File: config.mk
export PLATFORM = ihp-sg13g2
export DESIGN_NAME = lanectrl_tx_dly_tap_seq
export DESIGN_NICKNAME = d
export VERILOG_FILES = /design/src/rtl/lanectrl_tx_dly_tap_seq.sv
export SDC_FILE = /design/constraint.sdc
export NUM_CORES = 1
export LEC_CHECK = 0
export BUFFER_PORTS_ARGS = -buffer_cell sg13g2_buf_2
export CORE_ASPECT_RATIO = 1.4
export CORE_UTILIZATION = 35
export CTS_BUF_LIST = sg13g2_buf_16
export DETAILED_ROUTE_END_ITERATION = 8
export PLACE_DENSITY = 0.53
export SLEW_MARGIN = 20
export SYNTH_ARGS = -nofsm -noshare
export SYNTH_HDL_FRONTEND = slang
export SYNTH_SLANG_ARGS = --single-unit
File: constraint.sdc
create_clock -name FAB_CLK -period 2.5 [get_ports FAB_CLK]
set_clock_uncertainty 0.15 [all_clocks]
set_input_delay 0.625 -clock FAB_CLK [delete_from_list [all_inputs] [get_ports FAB_CLK]]
set_output_delay 0.625 -clock FAB_CLK [all_outputs]
set_load 0.02 [all_outputs]
File: src/rtl/lanectrl_tx_dly_tap_seq.sv
// TX delay-tap move/load sequencer for the LANECTRL delay line, FAB_CLK domain.
// Build macro LANECTRL_TX_DLY_CLK_PAUSE_EN wraps moves in HS_IO_CLK pause windows.
module lanectrl_tx_dly_tap_seq #(
  parameter int TAP_W       = 8,
  parameter int MAX_TAP     = 255,
  parameter int LOAD_TAP    = 1,
  parameter int PAUSE_SETUP = 2,
  parameter int PAUSE_HOLD  = 2,
  parameter int MOVE_GAP    = 4
) (
  input  logic             FAB_CLK,
  input  logic             RESET_N,
  input  logic             REQ_VALID,
  output logic             REQ_READY,
  input  logic             REQ_LOAD,
  input  logic             REQ_DIR,
  input  logic [TAP_W-1:0] REQ_TAPS,
  output logic             DONE,
  output logic             DONE_ERR,
  output logic [TAP_W-1:0] TAP_COUNT,
  output logic             DELAY_LINE_SEL,
  output logic             DELAY_LINE_LOAD,
  output logic             DELAY_LINE_DIRECTION,
  output logic             DELAY_LINE_MOVE,
  output logic             HS_IO_CLK_PAUSE,
  input  logic             TX_DELAY_LINE_OUT_OF_RANGE
);

`ifdef LANECTRL_TX_DLY_CLK_PAUSE_EN
  localparam bit PAUSE_EN = 1'b1;
`else
  localparam bit PAUSE_EN = 1'b0;
`endif

  localparam int CNT_W = 16;

  typedef enum logic [2:0] {
    S_IDLE,
    S_PAUSE_ON,
    S_MOVE,
    S_GAP,
    S_PAUSE_OFF,
    S_DONE
  } state_t;

  state_t             state, state_n;
  logic [CNT_W-1:0]   cnt, cnt_n;
  logic [TAP_W-1:0]   remain, remain_n;
  logic [TAP_W-1:0]   tap_q, tap_n, tap_step;
  logic               load_q, load_n;
  logic               dir_q, dir_n;
  logic               err_q, err_n;
  logic               busy_n;
  state_t             finish_state;

  function automatic logic at_limit(input logic d, input logic [TAP_W-1:0] t);
    return d ? (t == TAP_W'(MAX_TAP)) : (t == '0);
  endfunction

  assign TAP_COUNT    = tap_q;
  assign finish_state = PAUSE_EN ? S_PAUSE_OFF : S_DONE;

  // Next-state logic; outputs are registered from the next state so they line up with it
  always_comb begin
    state_n  = state;
    cnt_n    = cnt;
    remain_n = remain;
    tap_n    = tap_q;
    load_n   = load_q;
    dir_n    = dir_q;
    err_n    = err_q;
    tap_step = '0;
    case (state)
      S_IDLE: begin
        if (REQ_VALID && REQ_READY) begin
          load_n   = REQ_LOAD;
          dir_n    = REQ_DIR;
          remain_n = REQ_TAPS;
          err_n    = 1'b0;
          cnt_n    = '0;
          if (!REQ_LOAD && REQ_TAPS == '0) begin
            state_n = S_DONE;
          end else if (PAUSE_EN) begin
            state_n = S_PAUSE_ON;
          end else if (!REQ_LOAD && at_limit(REQ_DIR, tap_q)) begin
            state_n = S_DONE;
            err_n   = 1'b1;
          end else begin
            state_n = S_MOVE;
          end
        end
      end
      S_PAUSE_ON: begin
        if (cnt == CNT_W'(PAUSE_SETUP - 1)) begin
          cnt_n = '0;
          if (!load_q && at_limit(dir_q, tap_q)) begin
            state_n = S_PAUSE_OFF;
            err_n   = 1'b1;
          end else begin
            state_n = S_MOVE;
          end
        end else begin
          cnt_n = cnt + CNT_W'(1);
        end
      end
      S_MOVE: begin
        state_n = S_GAP;
        cnt_n   = '0;
      end
      // The last gap cycle commits the tap change and decides whether another move follows
      S_GAP: begin
        if (cnt == CNT_W'(MOVE_GAP - 1)) begin
          cnt_n = '0;
          if (load_q) begin
            tap_n   = TAP_W'(LOAD_TAP);
            state_n = finish_state;
          end else if (TX_DELAY_LINE_OUT_OF_RANGE) begin
            err_n   = 1'b1;
            state_n = finish_state;
          end else begin
            tap_step = dir_q ? (tap_q + TAP_W'(1)) : (tap_q - TAP_W'(1));
            tap_n    = tap_step;
            remain_n = remain - TAP_W'(1);
            if (remain_n == '0) begin
              state_n = finish_state;
            end else if (at_limit(dir_q, tap_step)) begin
              err_n   = 1'b1;
              state_n = finish_state;
            end else begin
              state_n = S_MOVE;
            end
          end
        end else begin
          cnt_n = cnt + CNT_W'(1);
        end
      end
      S_PAUSE_OFF: begin
        if (cnt == CNT_W'(PAUSE_HOLD - 1)) begin
          cnt_n   = '0;
          state_n = S_DONE;
        end else begin
          cnt_n = cnt + CNT_W'(1);
        end
      end
      S_DONE: begin
        state_n = S_IDLE;
      end
      default: begin
        state_n = S_IDLE;
      end
    endcase
  end

  assign busy_n = (state_n == S_PAUSE_ON) || (state_n == S_MOVE) ||
                  (state_n == S_GAP) || (state_n == S_PAUSE_OFF);

  always_ff @(posedge FAB_CLK) begin
    if (!RESET_N) begin
      state                <= S_IDLE;
      cnt                  <= '0;
      remain               <= '0;
      tap_q                <= TAP_W'(LOAD_TAP);
      load_q               <= 1'b0;
      dir_q                <= 1'b0;
      err_q                <= 1'b0;
      REQ_READY            <= 1'b0;
      DONE                 <= 1'b0;
      DONE_ERR             <= 1'b0;
      DELAY_LINE_SEL       <= 1'b0;
      DELAY_LINE_LOAD      <= 1'b0;
      DELAY_LINE_DIRECTION <= 1'b0;
      DELAY_LINE_MOVE      <= 1'b0;
      HS_IO_CLK_PAUSE      <= 1'b0;
    end else begin
      state                <= state_n;
      cnt                  <= cnt_n;
      remain               <= remain_n;
      tap_q                <= tap_n;
      load_q               <= load_n;
      dir_q                <= dir_n;
      err_q                <= err_n;
      REQ_READY            <= (state_n == S_IDLE);
      DONE                 <= (state_n == S_DONE);
      DONE_ERR             <= (state_n == S_DONE) && err_n;
      DELAY_LINE_SEL       <= busy_n;
      DELAY_LINE_DIRECTION <= busy_n && dir_n;
      DELAY_LINE_MOVE      <= (state_n == S_MOVE) && !load_n;
      DELAY_LINE_LOAD      <= (state_n == S_MOVE) && load_n;
      HS_IO_CLK_PAUSE      <= PAUSE_EN && busy_n;
    end
  end

endmodule

Yosys cells after proc, flatten, opt, wreduce, memory -nomap -nowiden
Index checks and enable logic that the tools add are counted.
{"block": "word_totals", "regBits": 45, "output_inout_bits": 16}
{"block": "classes", "n_eq_ne": 18, "reduce_logical": 26, "n_mux": 42, "n_addsub": 4}
{"operator": "one-hot mux 16 bit (4 select lines)", "n": 1}
{"operator": "2-to-1 mux 8 bit", "n": 7}
{"operator": "2-to-1 mux 16 bit", "n": 3}
{"operator": "2-to-1 mux 3 bit", "n": 11}
{"operator": "zero test 8 bit", "n": 4}
{"operator": "2-to-1 mux 1 bit", "n": 17}
{"operator": "adder 16 x 1 -> 16 bit (second input constant)", "n": 1}
{"operator": "equality test 16 x 1 -> 1 bit (second input constant)", "n": 1}
{"operator": "equality test 16 x 2 -> 1 bit (second input constant)", "n": 1}
{"operator": "equality test 8 bit (second input constant)", "n": 2}
{"operator": "one-hot mux 8 bit (2 select lines)", "n": 1}
{"operator": "subtractor 8 x 1 -> 8 bit (second input constant)", "n": 2}
{"operator": "one-hot mux 3 bit (5 select lines)", "n": 1}
{"operator": "equality test 3 x 2 -> 1 bit (second input constant)", "n": 4}
{"operator": "equality test 3 bit (second input constant)", "n": 3}
{"operator": "adder 8 x 1 -> 8 bit (second input constant)", "n": 1}
{"operator": "logical AND 1 bit", "n": 8}
{"operator": "inequality test 2 bit (second input constant)", "n": 4}
{"operator": "equality test 3 x 1 -> 1 bit (second input constant)", "n": 2}
{"operator": "zero test 3 bit", "n": 2}
{"operator": "AND reduction 5 bit", "n": 1}
{"operator": "nonzero test 4 bit", "n": 1}
{"operator": "zero test 1 bit", "n": 3}
{"operator": "logical OR 1 bit", "n": 3}
{"operator": "other kinds (6)", "n": 6}

Depth between registers and ports, before layout
Gate-level depths: netlist of run 1.
{"block": "logic_depth", "depth_word": 15, "mapped_depth": 13}

Worst setup path before layout of run 1
No wires, ideal clock.
{"block": "synth_timing", "kind": "register to register", "from": "register, netlist name TAP_COUNT[0]", "to": "register cnt[9]", "arrival_time_ns": 1.781, "path_stages_with_launch": 13, "period_less_slack_ns": 2.050, "n_path_buf": 4, "setup_slack_ns": 0.450, "required_ns": 2.231, "cell_sequence": "dfrbpq_1 -> buf_16 -> nor4_2 -> a22oi_1 -> xnor2_1 -> or4_1 -> a221oi_1 -> buf_2 -> and2_2 -> buf_8 -> buf_16 -> a221oi_1 -> a21o_1"}
{"element": "end signal, assigned", "line": "176", "text": "cnt <= cnt_n;"}
{"element": "end, declared", "line": "47", "text": "logic [CNT_W-1:0] cnt, cnt_n;"}

==> results of run 1 <==
-- cell type report --
class                   instances  area (um^2)  share of cell area
multi-input cells             310         3200               0.466
flip-flops and latches         45         2200               0.321
clock buffers                   9          408              0.0595
repair buffers                 74          591              0.0862
inverters                      20          109              0.0159
clock inverters                 3         16.3             0.00238
tie cells                      46          334              0.0486
-- where the power goes --
group | total, W | switching [W] | internal [W]
registers | 0.00112 | 0.0000449 | 0.00108
clock network | 0.000752 | 0.000226 | 0.000526
logic | 0.000835 | 0.000546 | 0.000289
-- through the flow --
| stage | total power, W | area [um^2] | hold slack, ns |
|---|---|---|---|
| CTS | 0.00272 | 6840 | 0.170 |
| global route | 0.00285 | 6860 | 0.191 |
| detailed placement | 0.00196 | 6420 | 0.162 |
| finish | 0.00271 | 6860 | 0.166 |
| global placement | 0.00196 | 6420 | 0.160 |
| floorplan | 0.00186 | 6350 | 0.141 |
-- worst paths after layout --
path                            cells after the start  slack (ns)         to
worst max-delay path                               10        0.25     cnt[4]
worst min-delay path                                2        0.17  remain[4]
worst max register to register                     10        0.25     cnt[4]
worst min register to register                      2        0.17  remain[4]
-- state kept, by name, summed over array words and instances, names as in the netlist --
register	count
cnt	16
TAP_COUNT	8
remain	8
state	3
DELAY_LINE_DIRECTION	1
DELAY_LINE_LOAD	1
DELAY_LINE_MOVE	1
DELAY_LINE_SEL	1
DONE	1
DONE_ERR	1
REQ_READY	1
dir_q	1
err_q	1
load_q	1
-- synthesized netlist by cell type, drive strengths merged --
master / instances
nor2b: 7
nor4: 10
nand2: 28
o21ai: 41
or2: 9
inv: 20
mux2: 7
a22oi: 17
and2: 25
xnor2: 3
nand3b: 9
or4: 1
nand2b: 5
dfrbpq: 45
tiehi: 1
nor2: 35
a221oi: 21
nand4: 13
and3: 2
nor3: 10
nand3: 13
buf: 44
tielo: 1
and4: 12
or3: 4
xor2: 1
a21o: 22
a21oi: 15
-- critical path, delay by kind of cell (launching register included) --
kind | cells | cell delay [ns]
and+or+nand+nor | 3 | 0.67
AOI/OAI and AO/OA | 4 | 0.59
buffers and inverters | 2 | 0.35
xor gates and xnor gates | 1 | 0.14
DFF | 1 | 0.24
-- per-layer routing --
layer	vias to the layer above	wire, um	share of wire	GRT usage
Metal5	-	6	0.00046	0
Metal4	2	698	0.054	0.000167
Metal3	112	4820	0.37	0.0820
Metal1	1671	-	-	-
Metal2	1505	7420	0.57	0.187
-- cells by family after synthesis --
logic type | synth area share
muxes | 0.0210
DFF | 0.365
xor gates and xnor gates | 0.00962
AOI/OAI and AO/OA | 0.212
other | 0.00241
buffers and inverters | 0.102
and+or+nand+nor | 0.287
==> reports/results.ini, run 1 <==
[critical_path]
r2r-start = dir_q
end_kind = flop
critPathMaxFanout = 7
criticalPathCategory = reg2reg
slowest_stage = or4_1
slowest_delay_ns = 0.25
required_ns = 2.40
crit_chain = buf_1, and4_1, a22oi_1, xnor2_1, or4_1, a221oi_1, and2_2, buf_1, a221oi_1, a21o_1
cp.arrival_ns = 2.14
start_kind = flop
cp-startpoint = dir_q

[die]
die_area_um2 = 27800
taps = 0
die_y_um = 190
boundaryPins = 30
die_w_um = 146
core-area_um2 = 16700
initial_core_util = 0.362
row_count = 40

[timing]
rsz0062_at_grt = no
drv_slew = 0
max_slew_margin = 0.853
period_minus_slack_ns = 2.25
finalSetupTns_ns = 0
setup_violations = 0
fanout_violations = 0
fmax_ghz = 0.445
hold_violations = 0
finalCritPeriodShare = 0.898
tightest_slew_ns = 0.368
setup_ws_ns = 0.254

[route]
drt_iter0_markers = 353
postRouteAntennaNets = 0
routedWlPerCell_um = 25.5
routed_wl_um = 12900
drc = 0
drt_pre_antenna_iters = 4
num_vias = 3290
via_per_inst = 6.49

[clock_network]
cts_buffers = 9
cts.repair.resized = 0
cts.path.max_buffers = 2
cts_tree = built
clock_latency_ns = 0.16
cts-root-buf = buf_16
htree_levels = 3
cts_hold_buf = 0
postCtsSetupRepairBufs = 0
clock_sinks = 45
clk_pin_slew_worst_paths_ns = 0.02

[finish]
num_antenna_cells = 0
drive_gt1_frac = 0.0868
final_cells = 507
fin_util = 0.411
syn2layout_area_growth_pct = 13.7
fillerInstances = 1086
nNetsFinal = 520
layout_common_cells = 45 x dfrbpq_1, 45 x tiehi, 44 x buf_1, 41 x o21ai_1, 35 x nor2_1

[logic_synthesis]
netlist_top_cells_area = dfrbpq_1 37%, o21ai_1 6.2%, a221oi_1 5.1%
synth.avg_cell_area_um2 = 14.3
yosysWarningCount = 1
netlist_area_um2 = 6030
ys_seq_area_frac = 0.365
syn_inst = 421
synth_largest_area_cell = dfrbpq_1
synth_top_area_frac = 0.365
synth_seq_cells = 45
synthDistinctLibCells = 37

[grt]
grt_overflow_total = 0
antenna_found_initial = 0
grt_use_total = 0.0639
grt_pass1_wl_um = 20200
grt_pass1_vias = 3099
grt_max_degree = 9

[placed_design]
place_ws_ns = 0.182
gp_congestion = 0.442
hpwl_um = 10100
port_buffers = 28
placedCellCount = 492

[power_and_ir_drop]
powerDensity_nw_per_um2 = 395
power_leakage_nw = 636
ir_drop_mv = 8.12

[status]
outcome = complete, no violations

[min_path]
min_path_type = reg2reg
holdCritStartpoint = remain[4]

[job]
maxCapViolations = 0

No activity file was read; power rests on OpenSTA's default activity.
==> run 2, diff against run 1 <==
--- a/config.mk
+++ b/config.mk
@@ -5,6 +5,7 @@
 export SDC_FILE = /design/constraint.sdc
 export NUM_CORES = 1
 export LEC_CHECK = 0
+export ABC_AREA = 1
 export BUFFER_PORTS_ARGS = -buffer_cell sg13g2_buf_2
 export CORE_ASPECT_RATIO = 1.4
 export CORE_UTILIZATION = 35
==> run 2 against run 1 <==
Effect of this change:
- synthesized cell count increased by 9.0%
- design area decreased by 3.6%
- worst hold slack got worse by 0.014 ns
- cell count increased by 7.3%
- die area decreased by 4.7%
- critical path type unchanged
- critical endpoint is now cnt[10]
==> reports/results.ini, run 2 <==
[power_and_ir_drop]
power_leakage_nw = 593
netSwitchingPower_w = 0.000978
sequentialPowerShare = 0.404
internal_power_w = 0.00211
sw_frac_of_total = 0.316
powerDensity_nw_per_um2 = 468
ir_drop_mv = 13.3
p_clk_frac = 0.243
power.total_w = 0.00309
pwr-share-comb = 0.353

[finish]
final_area_um2 = 6620
fillerInstances = 1048
syn2layout_area_growth_pct = 16.5
layout_common_cells = 99 x nand2_1, 60 x inv_1, 45 x dfrbpq_1, 45 x tiehi, 45 x nor2_1
num_antenna_cells = 0
top_register = cnt
final_common_cell = nand2_1
multi_input_area_um2 = 2940
ff_latch_area_um2 = 2200
largest_reg_flops = 16
nNetsFinal = 557
drive_gt1_frac = 0.116

[grt]
grt_pass1_vias = 2867
antenna_found_initial = 0
grt_use_total = 0.0577
grt_max_degree = 9
grt_pass1_wl_um = 17100
grt_overflow_total = 0

[die]
taps = 0
core-area_um2 = 15800
die_area_um2 = 26500
initial_core_util = 0.360
boundaryPins = 30
row_count = 39
die_y_um = 186
die_w_um = 143

[timing]
hold_slack_ns = 0.153
finalSetupTns_ns = 0
rsz0062_at_grt = no
setup_violations = 0
period_minus_slack_ns = 2.21
fmax_ghz = 0.453
max_slew_margin = 0.831
tightest_slew_ns = 0.424
finalCritPeriodShare = 0.884
hold_violations = 0
fanout_violations = 0
drv_slew = 0

[critical_path]
slowest_delay_ns = 0.24
crit_chain = buf_2, xnor2_1, nand2_1, nor2_1, nand3_1, nand2_1, nand2b_1, nand2_2, nor2_1, nor2b_1, nand2_1, nand3_1, nand2_2, nand3_1, nor2_2, buf_2, nand2_1, nand2_1, nor2_1
cp_common_cell = nand2_1
critPathMaxFanout = 8
path_delay_family = simple AND/OR/NAND/NOR gates
criticalPathCategory = reg2reg
crit_buf_inv = 2
end_kind = flop
required_ns = 2.40
slowest_stage = dfrbpq_1
start_kind = flop
cp.arrival_ns = 2.11

[clock_network]
cts-root-buf = buf_16
cts_tree = built
htree_levels = 3
cts_buffers = 9
postCtsSetupRepairBufs = 0
clock_sinks = 45
cts_hold_buf = 0
clock_latency_ns = 0.16
cts.repair.resized = 0
cts.path.max_buffers = 2
clk_pin_slew_worst_paths_ns = 0.02

[logic_synthesis]
synth_top_area_frac = 0.388
yosysWarningCount = 1
synth.avg_cell_area_um2 = 12.4
ys_seq_area_frac = 0.388
synthDistinctLibCells = 31
synth.most_common_cell = nand2_1
synthTopCellsByCount = 99 x nand2_1, 57 x inv_1, 45 x dfrbpq_1, 45 x nor2_1, 40 x nand3_1
syn_inst = 459
synth_ff_type = dfrbpq_1
synth_seq_cells = 45
synth_largest_area_cell = dfrbpq_1
netlist_top_cells_area = dfrbpq_1 39%, nand2_1 13%, nand3_1 6.4%
netlist_area_um2 = 5680

[min_path]
min_path_type = reg2reg

[route]
drt_pre_antenna_iters = 4
postRouteAntennaNets = 0
via_per_inst = 5.42
routedWlPerCell_um = 19.5
drc = 0
drt_iter0_markers = 147
num_vias = 2950
routed_wl_um = 10600

[placed_design]
port_buffers = 28
dpl_cell_area_um2 = 6190
gp_congestion = 0.440
hpwl_um = 8610

[job]
maxCapViolations = 0

[status]
outcome = complete, no violations

[run 2: worst paths after layout]
check | start | end | slack (ns) | cells past startpoint
worst min register to register | remain[2] | remain[2] | 0.15 | 2
worst min-delay path | remain[2] | remain[2] | 0.15 | 2
worst max-delay path | dir_q | cnt[10] | 0.29 | 19
worst max register to register | dir_q | cnt[10] | 0.29 | 19
[run 2: logic make-up after synthesis]
logic type,synth area share
AND/OR/NAND/NOR,0.383
buffers and inverters,0.0908
other,0.00256
XOR/XNOR,0.0230
AO/OA/AOI/OAI,0.113
flip-flops,0.388
[run 2: cell type report]
type                    count  share of cell area
tie cells                  46              0.0505
clock inverters             3             0.00247
flip-flops and latches     45               0.333
multi-input cells         338               0.445
inverters                  59              0.0502
clock buffers               9              0.0617
repair buffers             44              0.0570
[run 2: power groups by stage]
stage,registers (W),clock network (W),logic [W]
2_1_floorplan,0.00125,0,0.000945
3_3_place_gp,0.00126,0,0.00109
3_5_place_dp,0.00126,0,0.00110
4_1_cts,0.00125,0.000767,0.00110
5_1_grt,0.00126,0.000798,0.00126
6_report,0.00125,0.000751,0.00109
[run 2: metal layers]
layer / part of all wire / up-vias / track usage / wire length [um]
Metal5: 0 / - / 0 / 0
Metal4: 0.029 / 0 / 0.00226 / 308
Metal2: 0.60 / 1272 / 0.156 / 6410
Metal1: - / 1633 / - / -
Metal3: 0.37 / 45 / 0.0806 / 3910
[run 2: worst reg2reg max path, stage delays in order (launching register included)]
cell      delay (ns)
dfrbpq_1        0.24
buf_2           0.16
xnor2_1         0.16
nand2_1         0.10
nor2_1          0.06
nand3_1         0.10
nand2_1         0.05
nand2b_1        0.07
nand2_2         0.05
nor2_1          0.05
nor2b_1         0.07
nand2_1         0.03
nand3_1         0.10
nand2_2         0.08
nand3_1         0.12
nor2_2          0.19
buf_2           0.17
nand2_1         0.06
nand2_1         0.04
nor2_1          0.04
[run 2: metrics by stage]
step,std cells,util,setup WS (ns)
3_3_place_gp,532,0.392,0.233
6_report,544,0.419,0.291
5_1_grt,544,0.419,0.0241
2_1_floorplan,503,-,0.592
3_5_place_dp,532,0.392,0.228
4_1_cts,544,0.419,0.286
